## src/rtl/vend_if.sv

```systemverilog
// rtl/vend_if.sv - front-end/back-end signal bundle for the vending controller

interface vend_if;
  // coin acceptor / keypad / motor driver inputs
  logic       coin_valid;
  logic [1:0] coin_type;
  logic       sel_valid;
  logic [1:0] sel_item;
  logic       cancel;
  logic [3:0] stock_empty;
  logic       dispense_ack;
  // controller outputs
  logic [7:0] credit;
  logic       dispense_req;
  logic [1:0] dispense_item;
  logic       change_valid;
  logic [1:0] change_coin;
  logic       coin_reject;
  logic       err_soldout;
  logic       err_funds;
  logic       err_fault;
  logic       busy;

  modport master (
    output coin_valid, coin_type, sel_valid, sel_item, cancel, stock_empty, dispense_ack,
    input  credit, dispense_req, dispense_item, change_valid, change_coin,
           coin_reject, err_soldout, err_funds, err_fault, busy
  );

  modport slave (
    input  coin_valid, coin_type, sel_valid, sel_item, cancel, stock_empty, dispense_ack,
    output credit, dispense_req, dispense_item, change_valid, change_coin,
           coin_reject, err_soldout, err_funds, err_fault, busy
  );
endinterface

```

## src/rtl/vend_ctrl.sv

```systemverilog
// rtl/vend_ctrl.sv - vending machine credit/select/dispense/change sequencer

module vend_ctrl #(
  parameter int CREDIT_MAX   = 200,
  parameter int PRICE0       = 25,
  parameter int PRICE1       = 50,
  parameter int PRICE2       = 75,
  parameter int PRICE3       = 100,
  parameter int DISP_TIMEOUT = 15
) (
  input logic   clk,
  input logic   rst_n,
  vend_if.slave bus
);

  typedef enum logic [1:0] {S_IDLE, S_CREDIT, S_DISPENSE, S_CHANGE} state_t;

  state_t     state_q, state_d;
  logic [7:0] credit_q, credit_d;
  logic [1:0] item_q, item_d;
  logic [7:0] timer_q, timer_d;
  logic       reject_q, reject_d;
  logic       soldout_q, soldout_d;
  logic       funds_q, funds_d;
  logic       fault_q, fault_d;
  logic       change_valid;
  logic [1:0] change_coin;

  function automatic logic [8:0] coin_value(input logic [1:0] t);
    case (t)
      2'b00:   coin_value = 9'd5;
      2'b01:   coin_value = 9'd10;
      2'b10:   coin_value = 9'd25;
      default: coin_value = 9'd100;
    endcase
  endfunction

  function automatic logic [7:0] item_price(input logic [1:0] i);
    case (i)
      2'd0:    item_price = 8'(PRICE0);
      2'd1:    item_price = 8'(PRICE1);
      2'd2:    item_price = 8'(PRICE2);
      default: item_price = 8'(PRICE3);
    endcase
  endfunction

  // Sum is 9 bits wide so a 100c coin on top of 200c is seen as over the cap.
  logic [8:0] coin_sum;
  logic       coin_ok;
  logic [7:0] eff_credit;
  logic [7:0] sel_price;

  assign coin_sum   = {1'b0, credit_q} + coin_value(bus.coin_type);
  assign coin_ok    = bus.coin_valid && (coin_sum <= 9'(CREDIT_MAX));
  assign eff_credit = coin_ok ? coin_sum[7:0] : credit_q;
  assign sel_price  = item_price(bus.sel_item);

  // Greedy change coin for the current credit
  logic [7:0] pick_val;
  logic [1:0] pick_code;
  always_comb begin
    pick_val  = 8'd5;
    pick_code = 2'b00;
    if (credit_q >= 8'd25) begin
      pick_val  = 8'd25;
      pick_code = 2'b10;
    end else if (credit_q >= 8'd10) begin
      pick_val  = 8'd10;
      pick_code = 2'b01;
    end
  end

  // State, credit and pulse registers
  always_ff @(posedge clk or negedge rst_n) begin
    if (!rst_n) begin
      state_q   <= S_IDLE;
      credit_q  <= 8'd0;
      item_q    <= 2'd0;
      timer_q   <= 8'd0;
      reject_q  <= 1'b0;
      soldout_q <= 1'b0;
      funds_q   <= 1'b0;
      fault_q   <= 1'b0;
    end else begin
      state_q   <= state_d;
      credit_q  <= credit_d;
      item_q    <= item_d;
      timer_q   <= timer_d;
      reject_q  <= reject_d;
      soldout_q <= soldout_d;
      funds_q   <= funds_d;
      fault_q   <= fault_d;
    end
  end

  // Next-state, credit update and change issue
  always_comb begin
    state_d      = state_q;
    credit_d     = credit_q;
    item_d       = item_q;
    timer_d      = timer_q;
    reject_d     = 1'b0;
    soldout_d    = 1'b0;
    funds_d      = 1'b0;
    fault_d      = 1'b0;
    change_valid = 1'b0;
    change_coin  = 2'b00;
    case (state_q)
      S_IDLE, S_CREDIT: begin
        if (bus.cancel && credit_q != 8'd0) begin
          // refund wins; a coin arriving alongside goes straight back
          reject_d = bus.coin_valid;
          state_d  = S_CHANGE;
        end else begin
          credit_d = eff_credit;
          reject_d = bus.coin_valid && !coin_ok;
          state_d  = (eff_credit != 8'd0) ? S_CREDIT : S_IDLE;
          if (bus.sel_valid) begin
            if (bus.stock_empty[bus.sel_item]) begin
              soldout_d = 1'b1;
            end else if (eff_credit < sel_price) begin
              funds_d = 1'b1;
            end else begin
              credit_d = eff_credit - sel_price;
              item_d   = bus.sel_item;
              timer_d  = 8'd0;
              state_d  = S_DISPENSE;
            end
          end
        end
      end
      S_DISPENSE: begin
        reject_d = bus.coin_valid;
        if (bus.dispense_ack) begin
          state_d = (credit_q != 8'd0) ? S_CHANGE : S_IDLE;
        end else if (timer_q == 8'(DISP_TIMEOUT - 1)) begin
          // motor never answered: give the price back and refund everything
          credit_d = credit_q + item_price(item_q);
          fault_d  = 1'b1;
          state_d  = S_CHANGE;
        end else begin
          timer_d = timer_q + 8'd1;
        end
      end
      default: begin
        reject_d = bus.coin_valid;
        if (credit_q == 8'd0) begin
          state_d = S_IDLE;
        end else begin
          change_valid = 1'b1;
          change_coin  = pick_code;
          credit_d     = credit_q - pick_val;
          if (credit_q == pick_val) state_d = S_IDLE;
        end
      end
    endcase
  end

  assign bus.credit        = credit_q;
  assign bus.dispense_req  = (state_q == S_DISPENSE);
  assign bus.dispense_item = (state_q == S_DISPENSE) ? item_q : 2'b00;
  assign bus.change_valid  = change_valid;
  assign bus.change_coin   = change_coin;
  assign bus.coin_reject   = reject_q;
  assign bus.err_soldout   = soldout_q;
  assign bus.err_funds     = funds_q;
  assign bus.err_fault     = fault_q;
  assign bus.busy          = (state_q == S_DISPENSE) || (state_q == S_CHANGE);

endmodule

```

## src/flat_wrapper.sv

```systemverilog
// flat-port wrapper written by rule: the top's interface ports become plain ports
module vend_ctrl_flat 
#(
  parameter int CREDIT_MAX   = 200,
  parameter int PRICE0       = 25,
  parameter int PRICE1       = 50,
  parameter int PRICE2       = 75,
  parameter int PRICE3       = 100,
  parameter int DISP_TIMEOUT = 15
)
  (clk, rst_n, bus_coin_valid, bus_coin_type, bus_sel_valid, bus_sel_item, bus_cancel, bus_stock_empty, bus_dispense_ack, bus_credit, bus_dispense_req, bus_dispense_item, bus_change_valid, bus_change_coin, bus_coin_reject, bus_err_soldout, bus_err_funds, bus_err_fault, bus_busy);
  vend_if bus_i ();
  input logic clk;
  input logic rst_n;
  input wire logic [$bits(bus_i.coin_valid)-1:0] bus_coin_valid;
  input wire logic [$bits(bus_i.coin_type)-1:0] bus_coin_type;
  input wire logic [$bits(bus_i.sel_valid)-1:0] bus_sel_valid;
  input wire logic [$bits(bus_i.sel_item)-1:0] bus_sel_item;
  input wire logic [$bits(bus_i.cancel)-1:0] bus_cancel;
  input wire logic [$bits(bus_i.stock_empty)-1:0] bus_stock_empty;
  input wire logic [$bits(bus_i.dispense_ack)-1:0] bus_dispense_ack;
  output wire logic [$bits(bus_i.credit)-1:0] bus_credit;
  output wire logic [$bits(bus_i.dispense_req)-1:0] bus_dispense_req;
  output wire logic [$bits(bus_i.dispense_item)-1:0] bus_dispense_item;
  output wire logic [$bits(bus_i.change_valid)-1:0] bus_change_valid;
  output wire logic [$bits(bus_i.change_coin)-1:0] bus_change_coin;
  output wire logic [$bits(bus_i.coin_reject)-1:0] bus_coin_reject;
  output wire logic [$bits(bus_i.err_soldout)-1:0] bus_err_soldout;
  output wire logic [$bits(bus_i.err_funds)-1:0] bus_err_funds;
  output wire logic [$bits(bus_i.err_fault)-1:0] bus_err_fault;
  output wire logic [$bits(bus_i.busy)-1:0] bus_busy;
  assign bus_i.coin_valid = bus_coin_valid;
  assign bus_i.coin_type = bus_coin_type;
  assign bus_i.sel_valid = bus_sel_valid;
  assign bus_i.sel_item = bus_sel_item;
  assign bus_i.cancel = bus_cancel;
  assign bus_i.stock_empty = bus_stock_empty;
  assign bus_i.dispense_ack = bus_dispense_ack;
  assign bus_credit = bus_i.credit;
  assign bus_dispense_req = bus_i.dispense_req;
  assign bus_dispense_item = bus_i.dispense_item;
  assign bus_change_valid = bus_i.change_valid;
  assign bus_change_coin = bus_i.change_coin;
  assign bus_coin_reject = bus_i.coin_reject;
  assign bus_err_soldout = bus_i.err_soldout;
  assign bus_err_funds = bus_i.err_funds;
  assign bus_err_fault = bus_i.err_fault;
  assign bus_busy = bus_i.busy;
  vend_ctrl #(.CREDIT_MAX(CREDIT_MAX), .PRICE0(PRICE0), .PRICE1(PRICE1), .PRICE2(PRICE2), .PRICE3(PRICE3), .DISP_TIMEOUT(DISP_TIMEOUT)) u_core (.clk(clk), .rst_n(rst_n), .bus(bus_i));
endmodule
```

## config.mk

```make
export PLATFORM = ihp-sg13g2
export DESIGN_NAME = vend_ctrl_flat
export DESIGN_NICKNAME = d
export VERILOG_FILES = /design/src/rtl/vend_if.sv /design/src/rtl/vend_ctrl.sv /design/src/flat_wrapper.sv
export SDC_FILE = /design/constraint.sdc
export NUM_CORES = 1
export LEC_CHECK = 0
export ABC_AREA = 0
export ABC_CLOCK_PERIOD_IN_PS = 3720
export BUFFER_PORTS_ARGS = -buffer_cell sg13g2_buf_2
export CAP_MARGIN = 20
export CORE_MARGIN = 20
export CORE_UTILIZATION = 41
export CTS_CLUSTER_SIZE = 7
export DETAILED_ROUTE_END_ITERATION = 8
export PLACE_DENSITY = 0.59
export RECOVER_POWER = 50
export SLEW_MARGIN = 20
export SYNTH_ARGS = -nofsm -noshare
export SYNTH_HDL_FRONTEND = slang
export SYNTH_SLANG_ARGS = --single-unit
```

## constraint.sdc

```tcl
create_clock -name clk -period 3.72 [get_ports clk]
set_input_delay 0.372 -clock clk [delete_from_list [all_inputs] [get_ports clk]]
set_output_delay 0.372 -clock clk [all_outputs]
set_load 0.03 [all_outputs]
```

## Word level (Yosys, flattened, before mapping)

Index checks and enable logic that the tools add are counted.

- Mux-type cells: 58
- Reduce and logical (&&, ||, !) cells: 20
- Add/subtract/negate cells: 5
- Bitwise gates (word level): 3
- Eq/ne operators: 20
- Order comparisons: 5

Operator list:

| operator | number |
|---|---|
| 8-bit 2-to-1 mux | 18 |
| 7-bit case mux with 3 select lines | 3 |
| 8-bit case mux with 2 select lines | 2 |
| 2-bit 2-to-1 mux | 13 |
| 1-bit 2-to-1 mux | 19 |
| 8-bit nonzero test | 2 |
| 2-bit != test, second input constant | 6 |
| 2-bit == test, second input constant | 5 |
| 8-bit by 7-bit adder with 9-bit output | 1 |
| 9-bit by 8-bit <= comparator with 1-bit output, second input constant | 1 |
| 8-bit by 1-bit adder with 8-bit output, second input constant | 1 |
| 8-bit adder | 1 |
| 2-bit by 1-bit == test with 1-bit output, second input constant | 4 |
| 8-bit by 4-bit == test with 1-bit output, second input constant | 1 |
| 8-bit == test | 1 |
| 8-bit by 4-bit greater-or-equal comparator with 1-bit output, second input constant | 1 |
| 8-bit by 5-bit greater-or-equal comparator with 1-bit output, second input constant | 1 |
| 2-bit logical NOT | 4 |
| 8-bit logical NOT | 1 |
| 8-bit by 7-bit < comparator with 1-bit output | 1 |
| 8-bit by 7-bit subtractor with 8-bit output | 1 |
| 8-bit subtractor | 1 |
| 7-bit AND reduction | 1 |
| 5-bit AND reduction | 1 |
| 17 further kinds | 21 |

- Input port bits: 14
- Output and inout bits: 19
- Flip-flop bits (word level): 24

## Longest topological paths before layout

Gate-level depths: netlist (run 1).

- Depth in word-level cells: 13
- Depth in mapped cells: 20
- Mapped depth without buffers: 14

## Worst setup path after synthesis (run 1)

OpenSTA, ideal clock, no wires.

- Kind: input -> register
- From: in bus_coin_type[1]
- To: reg u_core.credit_q[5] (netlist: u_core.bus.credit[5])
- Buffers on the path: 4
- Library setup time: 0.120 ns
- Slack: 1.029 ns
- Required time: 3.600 ns
- Stages on the path: 18
- Arrival: 2.571 ns
- Cell sequence: buf_4 -> nand4_1 -> and3_1 -> nor3_1 -> xnor2_1 -> nand3_1 -> buf_1 -> a221oi_1 -> buf_4 -> o21ai_1 -> xnor2_1 -> nand2_2 -> a22oi_1 -> nor3_1 -> nor4_2 -> buf_8 -> nand3b_1 -> and4_1

- Word-level cells in the longest chain between the ends: 12
- Elaborated cells between the ends (all ways): 15
- Those cells by class: add/sub: 2; order compare: 2; eq/ne: 2; mux: 7; reduce/logical: 2

RTL lines:

| item | RTL line | source |
|---|---|---|
| start: declaration | flat_wrapper.sv:16 | `input wire logic [$bits(bus_i.coin_type)-1:0] bus_coin_type;` |
| 2-bit == test (tied with other cells) | vend_ctrl.sv:30 | `case (t)` |
| 7-bit case mux with 3 select lines * | vend_ctrl.sv:30 |  |
| 8-bit by 7-bit adder with 9-bit output * | vend_ctrl.sv:53 | `assign coin_sum = {1'b0, credit_q} + coin_value(bus.coin_type);` |
| 9-bit by 8-bit <= comparator with 1-bit output | vend_ctrl.sv:54 | `assign coin_ok = bus.coin_valid && (coin_sum <= 9'(CREDIT_MAX));` |
| 1-bit logical AND | vend_ctrl.sv:54 |  |
| 8-bit 2-to-1 mux * | vend_ctrl.sv:55 | `assign eff_credit = coin_ok ? coin_sum[7:0] : credit_q;` |
| 8-bit by 7-bit subtractor with 8-bit output / 8-bit by 7-bit < comparator with 1-bit output (equally long branches) | vend_ctrl.sv:124, vend_ctrl.sv:121 |  |
| 8-bit 2-to-1 mux | vend_ctrl.sv:121 | `end else if (eff_credit < sel_price) begin` |
| 8-bit 2-to-1 mux | vend_ctrl.sv:119 | `if (bus.stock_empty[bus.sel_item]) begin` |
| 8-bit 2-to-1 mux * | vend_ctrl.sv:118 | `if (bus.sel_valid) begin` |
| 8-bit 2-to-1 mux * | vend_ctrl.sv:110 | `if (bus.cancel && credit_q != 8'd0) begin` |
| 8-bit case mux with 2 select lines * | vend_ctrl.sv:108 | `case (state_q)` |
| end signal: assignment | vend_ctrl.sv:86 | `credit_q <= credit_d;` |
| end: declaration | vend_ctrl.sv:19 | `logic [7:0] credit_q, credit_d;` |

Every way passes the cells marked *; elsewhere a longest branch is shown, timed or not. The select of a mux whose other input is x is not followed.
A chain may end at the register's enable or synchronous reset.

## Final worst setup path (run 1)

- From: reg u_core.credit_q[1] (netlist: u_core.bus.credit[1])
- To: reg u_core.credit_q[3] (netlist: u_core.bus.credit[3])

- Word-level cells in the longest chain between the ends: 10
- Elaborated cells between the ends (all ways): 26
- Those cells by class: add/sub: 4; order compare: 4; eq/ne: 2; mux: 11; reduce/logical: 5

RTL lines:

| item | RTL line |
|---|---|
| 8-bit by 7-bit adder with 9-bit output | vend_ctrl.sv:53 |
| 9-bit by 8-bit <= comparator with 1-bit output | vend_ctrl.sv:54 |
| 1-bit logical AND | vend_ctrl.sv:54 |
| 8-bit 2-to-1 mux | vend_ctrl.sv:55 |
| 8-bit by 7-bit subtractor with 8-bit output / 8-bit by 7-bit < comparator with 1-bit output (equally long branches) | vend_ctrl.sv:124, vend_ctrl.sv:121 |
| 8-bit 2-to-1 mux | vend_ctrl.sv:121 |
| 8-bit 2-to-1 mux | vend_ctrl.sv:119 |
| 8-bit 2-to-1 mux | vend_ctrl.sv:118 |
| 8-bit 2-to-1 mux | vend_ctrl.sv:110 |
| 8-bit case mux with 2 select lines | vend_ctrl.sv:108 |

Parallel ways exist; a longest one is shown, timed or not. The select of a mux whose other input is x is not followed.

==> results.toml, run 1 <==
[sta]
setup_viol = 0
hold_ws_ns = 0.313
drv_fanout = 0
slew_headroom = 0.763
clock_skew_ns = 0.00922
slew_violations = 0
hold_violations = 0
worst_pin_slew_ns = 0.595
grt_setup_unrepaired = "false"
fin_ws_ns = 0.321
period_minus_slack_ns = 3.40
max_freq_mhz = 294
fin_crit_sh = 0.914
tns_ns = 0

[routing]
routed_via_density = 6.90
drt-wirelength-per-cell_um = 26.2
drt_wl_total_mm = 13.8
drc = 0
dr.pass1.iters = 4
drt_iter0_markers = 229
drtAntennaViolNets = 0
vias = 3637

[floorplanning]
start_util = 0.428
row_count = 30
pin_count = 33
dieHeight_um = 158
die-area_um2 = 25100
coreArea_um2 = 13400
tap-cell-count = 0
die_x_um = 158

[pwr]
p_per_area_nw_per_um2 = 390
clockPowerShare = 0.047
switching_share = 0.517
leakage_nw = 476
p_int_mw = 1.13
combinationalPowerShare = 0.721
vdd_ir_drop_max_uv = 5410
p_switching_mw = 1.21
sequentialPowerShare = 0.233

[clock_tree]
cts_buffers = 5
clkSinkCount = 24
cts-root-buf = "buf_4"
cts_hold_buf = 0
cts.repair.resized = 0
postCtsSetupRepairBufs = 0
clock_latency_ns = 0.20
htreeDepth = 2
clockBufferDepth = 2
clk_pin_slew_ns = 0.05
cts_tree = "built"

[cells_and_area]
drive_above_1_share = 0.0645
antenna_cells = 0
fin_nets = 543
fill_cells = 889
area_delta_synth_final_pct = 4.21
fin_cells = 527
fin_util = 0.446

[synth]
syn-cell-area_um2 = 5740
synth.avg_cell_area_um2 = 11.7
postSynthCellCount = 492
synth-seq-cells = 24
ys_types = 34
synth_fp_nets = 506
synth_seq_area_share = 0.205
yosys_warnings = 1

[global_route]
grt_max_degree = 9
grt_first_pass_wirelength_mm = 22.2
grt_use_total = 0.0755
antenna_found_initial = 0
gr-total-overflow = 0
first_global_vias = 3565

[hold_path]
hold_start = "u_core.timer_q[7]$_DFFE_PN0P_"
hp-class = "reg -> reg"
whs_endpoint = "u_core.timer_q[7]$_DFFE_PN0P_"
hold_depth = 2

[worst_setup_path]
path_max_fanout = 8
r2r.worst_path.cells = 16
critPathRequiredTime_ns = 3.79
cp-end-kind = "flop"
critPathKind = "reg -> reg"
crit_arrival_ns = 3.47
cp-start-kind = "flop"
rr_endpoint = "u_core.bus.credit[3]$_DFFE_PN0P_"
r2r_start = "u_core.bus.credit[1]$_DFFE_PN0P_"
reg2reg_slack_ns = 0.32

[placement]
place.gp.congestion = 0.488
post-dp-hpwl_mm = 11.1
io_buffers = 32
placed_cells = 522
post-place-ws_ns = 0.247

[status]
status = "completed"

[job]
maxCapViolCount = 0
-- worst max-delay path by stage --
| stage | slack, ns | depth (start not counted) | from | to |
|---|---|---|---|---|
| after global routing | 0.05 | 16 | u_core.bus.credit[1]$_DFFE_PN0P_ | u_core.bus.credit[1]$_DFFE_PN0P_ |
| final | 0.32 | 16 | u_core.bus.credit[1]$_DFFE_PN0P_ | u_core.bus.credit[3]$_DFFE_PN0P_ |
| after global placement | 0.39 | 17 | bus_coin_type[0] | u_core.bus.credit[3]$_DFFE_PN0P_ |
| after CTS | 0.37 | 16 | u_core.bus.credit[1]$_DFFE_PN0P_ | u_core.bus.credit[3]$_DFFE_PN0P_ |
| after detailed placement | 0.25 | 17 | bus_coin_type[0] | u_core.bus.credit[3]$_DFFE_PN0P_ |
| after floorplan | 1.03 | 18 | bus_coin_type[1] | u_core.bus.credit[5]$_DFFE_PN0P_ |
-- worst max-delay path, cell delays in order (launching register included) --
cell	delay, ns
dfrbpq_1	0.25
buf_1	0.18
a21o_1	0.16
a221oi_1	0.10
nor3_1	0.19
xnor2_1	0.14
nand3_1	0.25
a221oi_1	0.39
o21ai_1	0.15
xnor2_1	0.33
nand2_2	0.13
a22oi_1	0.10
nor3_1	0.08
nor4_2	0.37
buf_1	0.25
or4_1	0.13
nand4_1	0.07
-- routing by layer --
layer | wire length (µm) | up-vias | GRT usage
Metal1 | - | 1840 | -
Metal2 | 6800 | 1690 | 0.182
Metal3 | 6460 | 107 | 0.126
Metal4 | 547 | 0 | 0
Metal5 | 0 | - | 0
-- cell usage in the layout, fill, tap and decap left out, drive strengths merged --
cell type,n
buf,78
o21ai,65
nor2,50
nand2,44
a21oi,37
nand3,31
dfrbpq,24
nor3,23
inv,23
xnor2,20
and2,15
nand4,13
a221oi,13
nor2b,10
a21o,10
nor4,10
a22oi,9
or2,8
mux2,8
nand2b,7
or4,7
and3,6
nand3b,4
and4,4
or3,3
xor2,3
mux4,2
-- state kept, by name (all words and copies together), names as in the netlist --
name                    flops
u_core.bus.coin_reject      1
u_core.bus.credit           8
u_core.bus.err_fault        1
u_core.bus.err_funds        1
u_core.bus.err_soldout      1
u_core.item_q               2
u_core.state_q              2
u_core.timer_q              8
-- metrics by stage --
| step | total power [mW] | instance area (µm²) |
|---|---|---|
| 2_1_floorplan | 1.85 | 5740 |
| 3_3_place_gp | 2.20 | 5920 |
| 3_5_place_dp | 2.20 | 5920 |
| 4_1_cts | 2.32 | 6000 |
| 5_1_grt | 2.52 | 5980 |
| 6_report | 2.33 | 5980 |
-- synth_stat cells --
cell type,number,area share
mux2_1,8,0.025
nor3_1,23,0.036
nand2_1,43,0.054
and2_1,15,0.024
buf_4,4,0.010
and4_1,4,0.010
o21ai_1,65,0.10
dfrbpq_1,24,0.20
nand4_1,13,0.025
nor2_2,4,0.0076
nand2_2,1,0.0019
xor2_1,3,0.0076
buf_2,6,0.0095
a22oi_1,9,0.017
a221oi_1,13,0.033
buf_8,3,0.012
and3_1,6,0.013
nor2_1,46,0.058
or4_1,7,0.018
or3_1,3,0.0066
or2_1,8,0.013
a21o_1,10,0.022
inv_1,22,0.021
a21oi_1,37,0.059
mux4_1,2,0.013
nand3b_1,4,0.0089
xnor2_1,20,0.051
inv_2,1,0.0013
nor2b_1,10,0.016
nor4_1,9,0.017
nand3_1,31,0.049
buf_1,30,0.038
nor4_2,1,0.0038
nand2b_1,7,0.011
-- cell type report --
cell class	instances	area, µm²	share of cell area
Multi-Input combinational cell	402	4030	0.675
Timing Repair Buffer	73	570	0.0953
Clock buffer	5	72.6	0.0121
Inverter	23	127	0.0212
Sequential cell	24	1180	0.197
-- logic make-up after synthesis --
logic type,after synthesis,synth area share
xor+xnor,23,0.0582
compound gates,134,0.233
simple gates,235,0.373
flops,24,0.205
mux,10,0.0386
buf+inv,66,0.0920
-- power by group through the flow --
stage,registers (mW),logic [mW],clock network (mW)
5_1_grt,0.552,1.85,0.120
3_3_place_gp,0.549,1.65,0
2_1_floorplan,0.541,1.31,0
6_report,0.543,1.68,0.109
4_1_cts,0.543,1.67,0.112
3_5_place_dp,0.548,1.66,0
No activity file was read; power rests on OpenSTA's default activity.
==> run 2: changes to the inputs <==
Settings changed: PLACE_DENSITY 0.59 to not set.
==> run 2 against run 1 <==
Effect of this change: clock power barely moved; global-route usage rose by 0.30 points; combinational power barely moved; sequential share of layout area barely moved; via count rose by 1.7%; cell count rose by 0.19%; total power rose by 0.39%; wire length rose by 2.7%.
==> results.toml, run 2 (synthesis gave the netlist of run 1 again) <==
[global_route]
grt_use_total = 0.0786
metal3_usage = 0.128
grt_max_degree = 9
antenna_found_initial = 0
grt_first_pass_wirelength_mm = 22.9
first_global_vias = 3586
grt.busiest_layer = "Metal2"
metal4_usage = 0.000555
gr-total-overflow = 0
metal2_usage = 0.193

[routing]
wl_metal2_mm = 6.74
routed_via_density = 7.01
drtAntennaViolNets = 0
route.metal4.wl_um = 942
drt_iter0_markers = 310
drt-wirelength-per-cell_um = 26.9
drt_wl_total_mm = 14.2
vias = 3700
drc = 0
dr.pass1.iters = 4
metal3_length_mm = 6.46

[sta]
grt_setup_unrepaired = "false"
slew_violations = 0
worst_pin_slew_ns = 0.479
slew_headroom = 0.809
period_minus_slack_ns = 3.37
fin_crit_sh = 0.906
hold_ws_ns = 0.318
hold_violations = 0
setup_viol = 0
drv_fanout = 0
tns_ns = 0
max_freq_mhz = 297
clock_skew_ns = 0.00855

[placement]
placed_cells = 523
place.gp.congestion = 0.515
post-dp-hpwl_mm = 11.4
io_buffers = 32

[pwr]
p_per_area_nw_per_um2 = 391
sequentialPowerShare = 0.235
combinationalPowerShare = 0.719
p_switching_mw = 1.21
vdd_ir_drop_max_uv = 6540
p_int_mw = 1.13
switching_share = 0.517
total_power_mw = 2.34
clockPowerShare = 0.046
leakage_nw = 473

[clock_tree]
clkSinkCount = 24
cts_hold_buf = 0
clockBufferDepth = 2
cts-root-buf = "buf_4"
cts_tree = "built"
cts.repair.resized = 0
cts_buffers = 5
clk_pin_slew_ns = 0.05
postCtsSetupRepairBufs = 0
clock_latency_ns = 0.20
htreeDepth = 2

[cells_and_area]
fin_cells = 528
area_delta_synth_final_pct = 4.36
fill_cells = 885
fin_nets = 544
antenna_cells = 0
fin_util = 0.447
layout.cells.most_common_list = "o21ai_1 (65), buf_1 (51), nor2_1 (46), nand2_1 (43), a21oi_1 (37)"
final_common_cell = "o21ai_1"
drive_above_1_share = 0.0663

[worst_setup_path]
reg2reg_slack_ns = 0.35
cp-end-kind = "flop"
r2r.worst_path.cells = 16
crit_arrival_ns = 3.44
critPathRequiredTime_ns = 3.80
crit_path_start = "u_core.bus.credit[2]$_DFFE_PN0P_"
path_max_fanout = 8
critPathKind = "reg -> reg"
cp-start-kind = "flop"
r2r_start = "u_core.bus.credit[2]$_DFFE_PN0P_"
crit_end = "u_core.bus.credit[1]$_DFFE_PN0P_"
rr_endpoint = "u_core.bus.credit[1]$_DFFE_PN0P_"

[floorplanning]
row_count = 30
dieHeight_um = 158
start_util = 0.428
die-area_um2 = 25100
pin_count = 33
die_x_um = 158
coreArea_um2 = 13400
tap-cell-count = 0

[hold_path]
hp-class = "reg -> reg"

[status]
status = "completed"

[job]
maxCapViolCount = 0
run 2: changes by cell type in the layout (fill, tap and decap cells not counted):
cell	before	now
buf_2	22	23
run 2: power groups by stage:
| stage | logic (mW) | registers, mW | clock network, mW |
|---|---|---|---|
| floorplan | 1.31 | 0.541 | 0 |
| global placement | 1.64 | 0.554 | 0 |
| detailed placement | 1.66 | 0.556 | 0 |
| CTS | 1.67 | 0.550 | 0.113 |
| global route | 1.85 | 0.561 | 0.123 |
| finish | 1.68 | 0.550 | 0.108 |
run 2: area by class of cell:
type                       count  area (µm²)  share of cell area
multi-input combinational    402        4030               0.674
sequential                    24        1180               0.196
timing repair buffer          74         579              0.0967
inverter                      23         127              0.0212
clock buffer                   5        72.6              0.0121
run 2: layer usage:
layer   up-vias  part of all wire
Metal4        6             0.066
Metal5        -            0.0028
Metal2     1694              0.48
Metal1     1840                 -
Metal3      160              0.46
run 2: worst min-delay path by stage:
| stage | cells after the start | end | from |
|---|---|---|---|
| floorplan | 1 | u_core.timer_q[4]$_DFFE_PN0P_ | u_core.timer_q[4]$_DFFE_PN0P_ |
| global placement | 2 | u_core.timer_q[7]$_DFFE_PN0P_ | u_core.timer_q[7]$_DFFE_PN0P_ |
| detailed placement | 2 | u_core.timer_q[7]$_DFFE_PN0P_ | u_core.timer_q[7]$_DFFE_PN0P_ |
| CTS | 2 | u_core.timer_q[7]$_DFFE_PN0P_ | u_core.timer_q[7]$_DFFE_PN0P_ |
| global route | 2 | u_core.bus.err_soldout$_DFF_PN0_ | bus_sel_valid |
| finish | 2 | u_core.timer_q[7]$_DFFE_PN0P_ | u_core.timer_q[7]$_DFFE_PN0P_ |
run 2: critical path, cell delays in order, from the launching register on:
cell and delay (ns):
dfrbpq_1 0.25, buf_1 0.19, a21o_1 0.16, a221oi_1 0.10, nor3_1 0.23, xnor2_1 0.15, nand3_1 0.26, a221oi_1 0.38
o21ai_1 0.16, xnor2_1 0.32, nand2_2 0.12, a22oi_1 0.10, nor3_1 0.08, nor4_2 0.34, buf_1 0.22, or4_1 0.13
nand4_1 0.07
run 2: metrics by stage:
stage                     instance area, µm²  setup slack [ns]
after floorplan                         5740              1.03
after CTS                               6010             0.401
after global placement                  5930             0.461
final                                   5990             0.351
after detailed placement                5930             0.300
after global routing                    5990            0.0739
==> run 3: changes to the inputs <==
Settings changed: ABC_CLOCK_PERIOD_IN_PS 3720 to 3880.
Clock period 3.72 ns to 3.88 ns, I/O delays scaled along.
==> run 3 against run 2 <==
Effect of this change: non-clock buffer count unchanged; total power down 3.3%; utilization about the same; cell count unchanged; combinational power down 2%; clock-buffer cell count unchanged; register-to-register slack better by 0.13 ns; sequential power down 5.3%; cell area about the same; largest power group unchanged; highest routed layer unchanged.
==> results.toml, run 3 (synthesis gave the netlist of run 1 again) <==
[global_route]
gr-total-overflow = 0
grt_max_degree = 9
grt_use_total = 0.0736
grt_first_pass_wirelength_mm = 21.4
antenna_found_initial = 0
first_global_vias = 3411

[routing]
dr.pass1.iters = 4
drc = 0
routed_via_density = 7.13
route.metal4.wl_um = 674
drtAntennaViolNets = 0
drt-wirelength-per-cell_um = 26.4
vias = 3766
drt_wl_total_mm = 14.0
drt_iter0_markers = 337
metal3_length_mm = 6.46
wl_metal2_mm = 6.76

[cells_and_area]
drive_above_1_share = 0.0644
area_delta_synth_final_pct = 4.33
layout.cells.most_common_list = "o21ai_1 (65), buf_1 (52), nor2_1 (46), nand2_1 (43), a21oi_1 (37)"
fin_nets = 544
antenna_cells = 0
final_common_cell = "o21ai_1"
fin_cells = 528

[sta]
drv_fanout = 0
tns_ns = 0
worst_pin_slew_ns = 0.526
clock_skew_ns = 0.0102
max_freq_mhz = 294
fin_crit_sh = 0.877
slew_headroom = 0.790
slew_violations = 0
setup_viol = 0
grt_setup_unrepaired = "false"
period_minus_slack_ns = 3.40
hold_violations = 0

[clock_tree]
cts_tree = "built"
cts_hold_buf = 0
htreeDepth = 2
postCtsSetupRepairBufs = 0
cts.repair.resized = 0
clock_latency_ns = 0.20
clockBufferDepth = 2
clkSinkCount = 24
cts-root-buf = "buf_4"
clk_pin_slew_ns = 0.05
cts_buffers = 5

[placement]
place.gp.congestion = 0.513
placed_cells = 523
io_buffers = 32
post-dp-hpwl_mm = 11.2

[worst_setup_path]
path_max_fanout = 8
reg2reg_slack_ns = 0.48
r2r.worst_path.cells = 16
slowest_delay_ns = 0.37
rr_endpoint = "u_core.bus.credit[2]$_DFFE_PN0P_"
cp-start-kind = "flop"
cp_top_family = "simple AND/OR/NAND/NOR gates"
critPathKind = "reg -> reg"
cp_common_cell = "nand4_1"
cp-end-kind = "flop"
critPathRequiredTime_ns = 3.95
crit_chain = "buf_1, nand4_1, and3_1, nor3_1, xnor2_1, nand3_1, a221oi_1, o21ai_1, xnor2_1, inv_2, nand4_1, a21oi_1, nor4_2, buf_1, or4_1, nand4_1"
crit_arrival_ns = 3.47
slowest_stage = "a221oi_1"
path_buf_inv = 3
r2r_start = "u_core.bus.credit[2]$_DFFE_PN0P_"

[hold_path]
hold_start = "u_core.timer_q[4]$_DFFE_PN0P_"
hp-class = "reg -> reg"
hold_depth = 1
whs_endpoint = "u_core.timer_q[4]$_DFFE_PN0P_"

[pwr]
leakage_nw = 474
vdd_ir_drop_max_uv = 5950
p_per_area_nw_per_um2 = 379

[job]
maxCapViolCount = 0

[floorplanning]
tap-cell-count = 0
die_x_um = 158
pin_count = 33
row_count = 30
dieHeight_um = 158
start_util = 0.428
die-area_um2 = 25100
coreArea_um2 = 13400

[status]
status = "completed"
==> run 3: cell types whose count changed in the layout (fill, tap and decap cells not counted) <==
| cell | before | now |
|---|---|---|
| buf_2 | 23 | 22 |
| buf_1 | 51 | 52 |
==> run 3: metrics by stage <==
stage | util | setup WS (ns) | total power, mW | cell area [µm²] | hold WS (ns)
6_report | 0.447 | 0.476 | 2.27 | 5990 | 0.325
5_1_grt | 0.447 | 0.164 | 2.43 | 5990 | 0.329
4_1_cts | 0.448 | 0.560 | 2.24 | 6000 | 0.319
3_5_place_dp | 0.443 | 0.491 | 2.13 | 5930 | 0.306
3_3_place_gp | 0.443 | 0.588 | 2.11 | 5930 | 0.302
2_1_floorplan | - | 1.17 | 1.78 | 5740 | 0.279
==> run 3: area by class of cell <==
type / instances / area [µm²]
Sequential cell: 24 / 1180
Timing Repair Buffer: 74 / 577
Clock buffer: 5 / 72.6
Multi-Input combinational cell: 402 / 4030
Inverter: 23 / 127
Fill cell: 891 / 7400
==> run 3: per-layer routing <==
| layer | GRT usage | share of wire | up-vias |
|---|---|---|---|
| Metal5 | 0 | 0.0045 | - |
| Metal1 | - | - | 1835 |
| Metal4 | 0.00130 | 0.048 | 9 |
| Metal2 | 0.178 | 0.48 | 1742 |
| Metal3 | 0.122 | 0.46 | 180 |
==> run 3: power by group <==
group / total (mW) / internal, mW / switching (mW)
Clock: 0.105 / 0.0477 / 0.0573
Combinational: 1.64 / 0.589 / 1.05
Sequential: 0.521 / 0.447 / 0.0742
==> run 3: worst max path at each step <==
stage / depth (start not counted) / from / end / slack (ns)
2_1_floorplan: 18 / bus_coin_type[1] / u_core.bus.credit[5]$_DFFE_PN0P_ / 1.17
3_3_place_gp: 17 / bus_coin_type[0] / u_core.bus.credit[3]$_DFFE_PN0P_ / 0.59
3_5_place_dp: 17 / bus_coin_type[0] / u_core.bus.credit[2]$_DFFE_PN0P_ / 0.49
4_1_cts: 16 / u_core.bus.credit[2]$_DFFE_PN0P_ / u_core.bus.credit[2]$_DFFE_PN0P_ / 0.56
5_1_grt: 16 / u_core.bus.credit[2]$_DFFE_PN0P_ / u_core.bus.credit[2]$_DFFE_PN0P_ / 0.16
6_report: 16 / u_core.bus.credit[2]$_DFFE_PN0P_ / u_core.bus.credit[2]$_DFFE_PN0P_ / 0.48
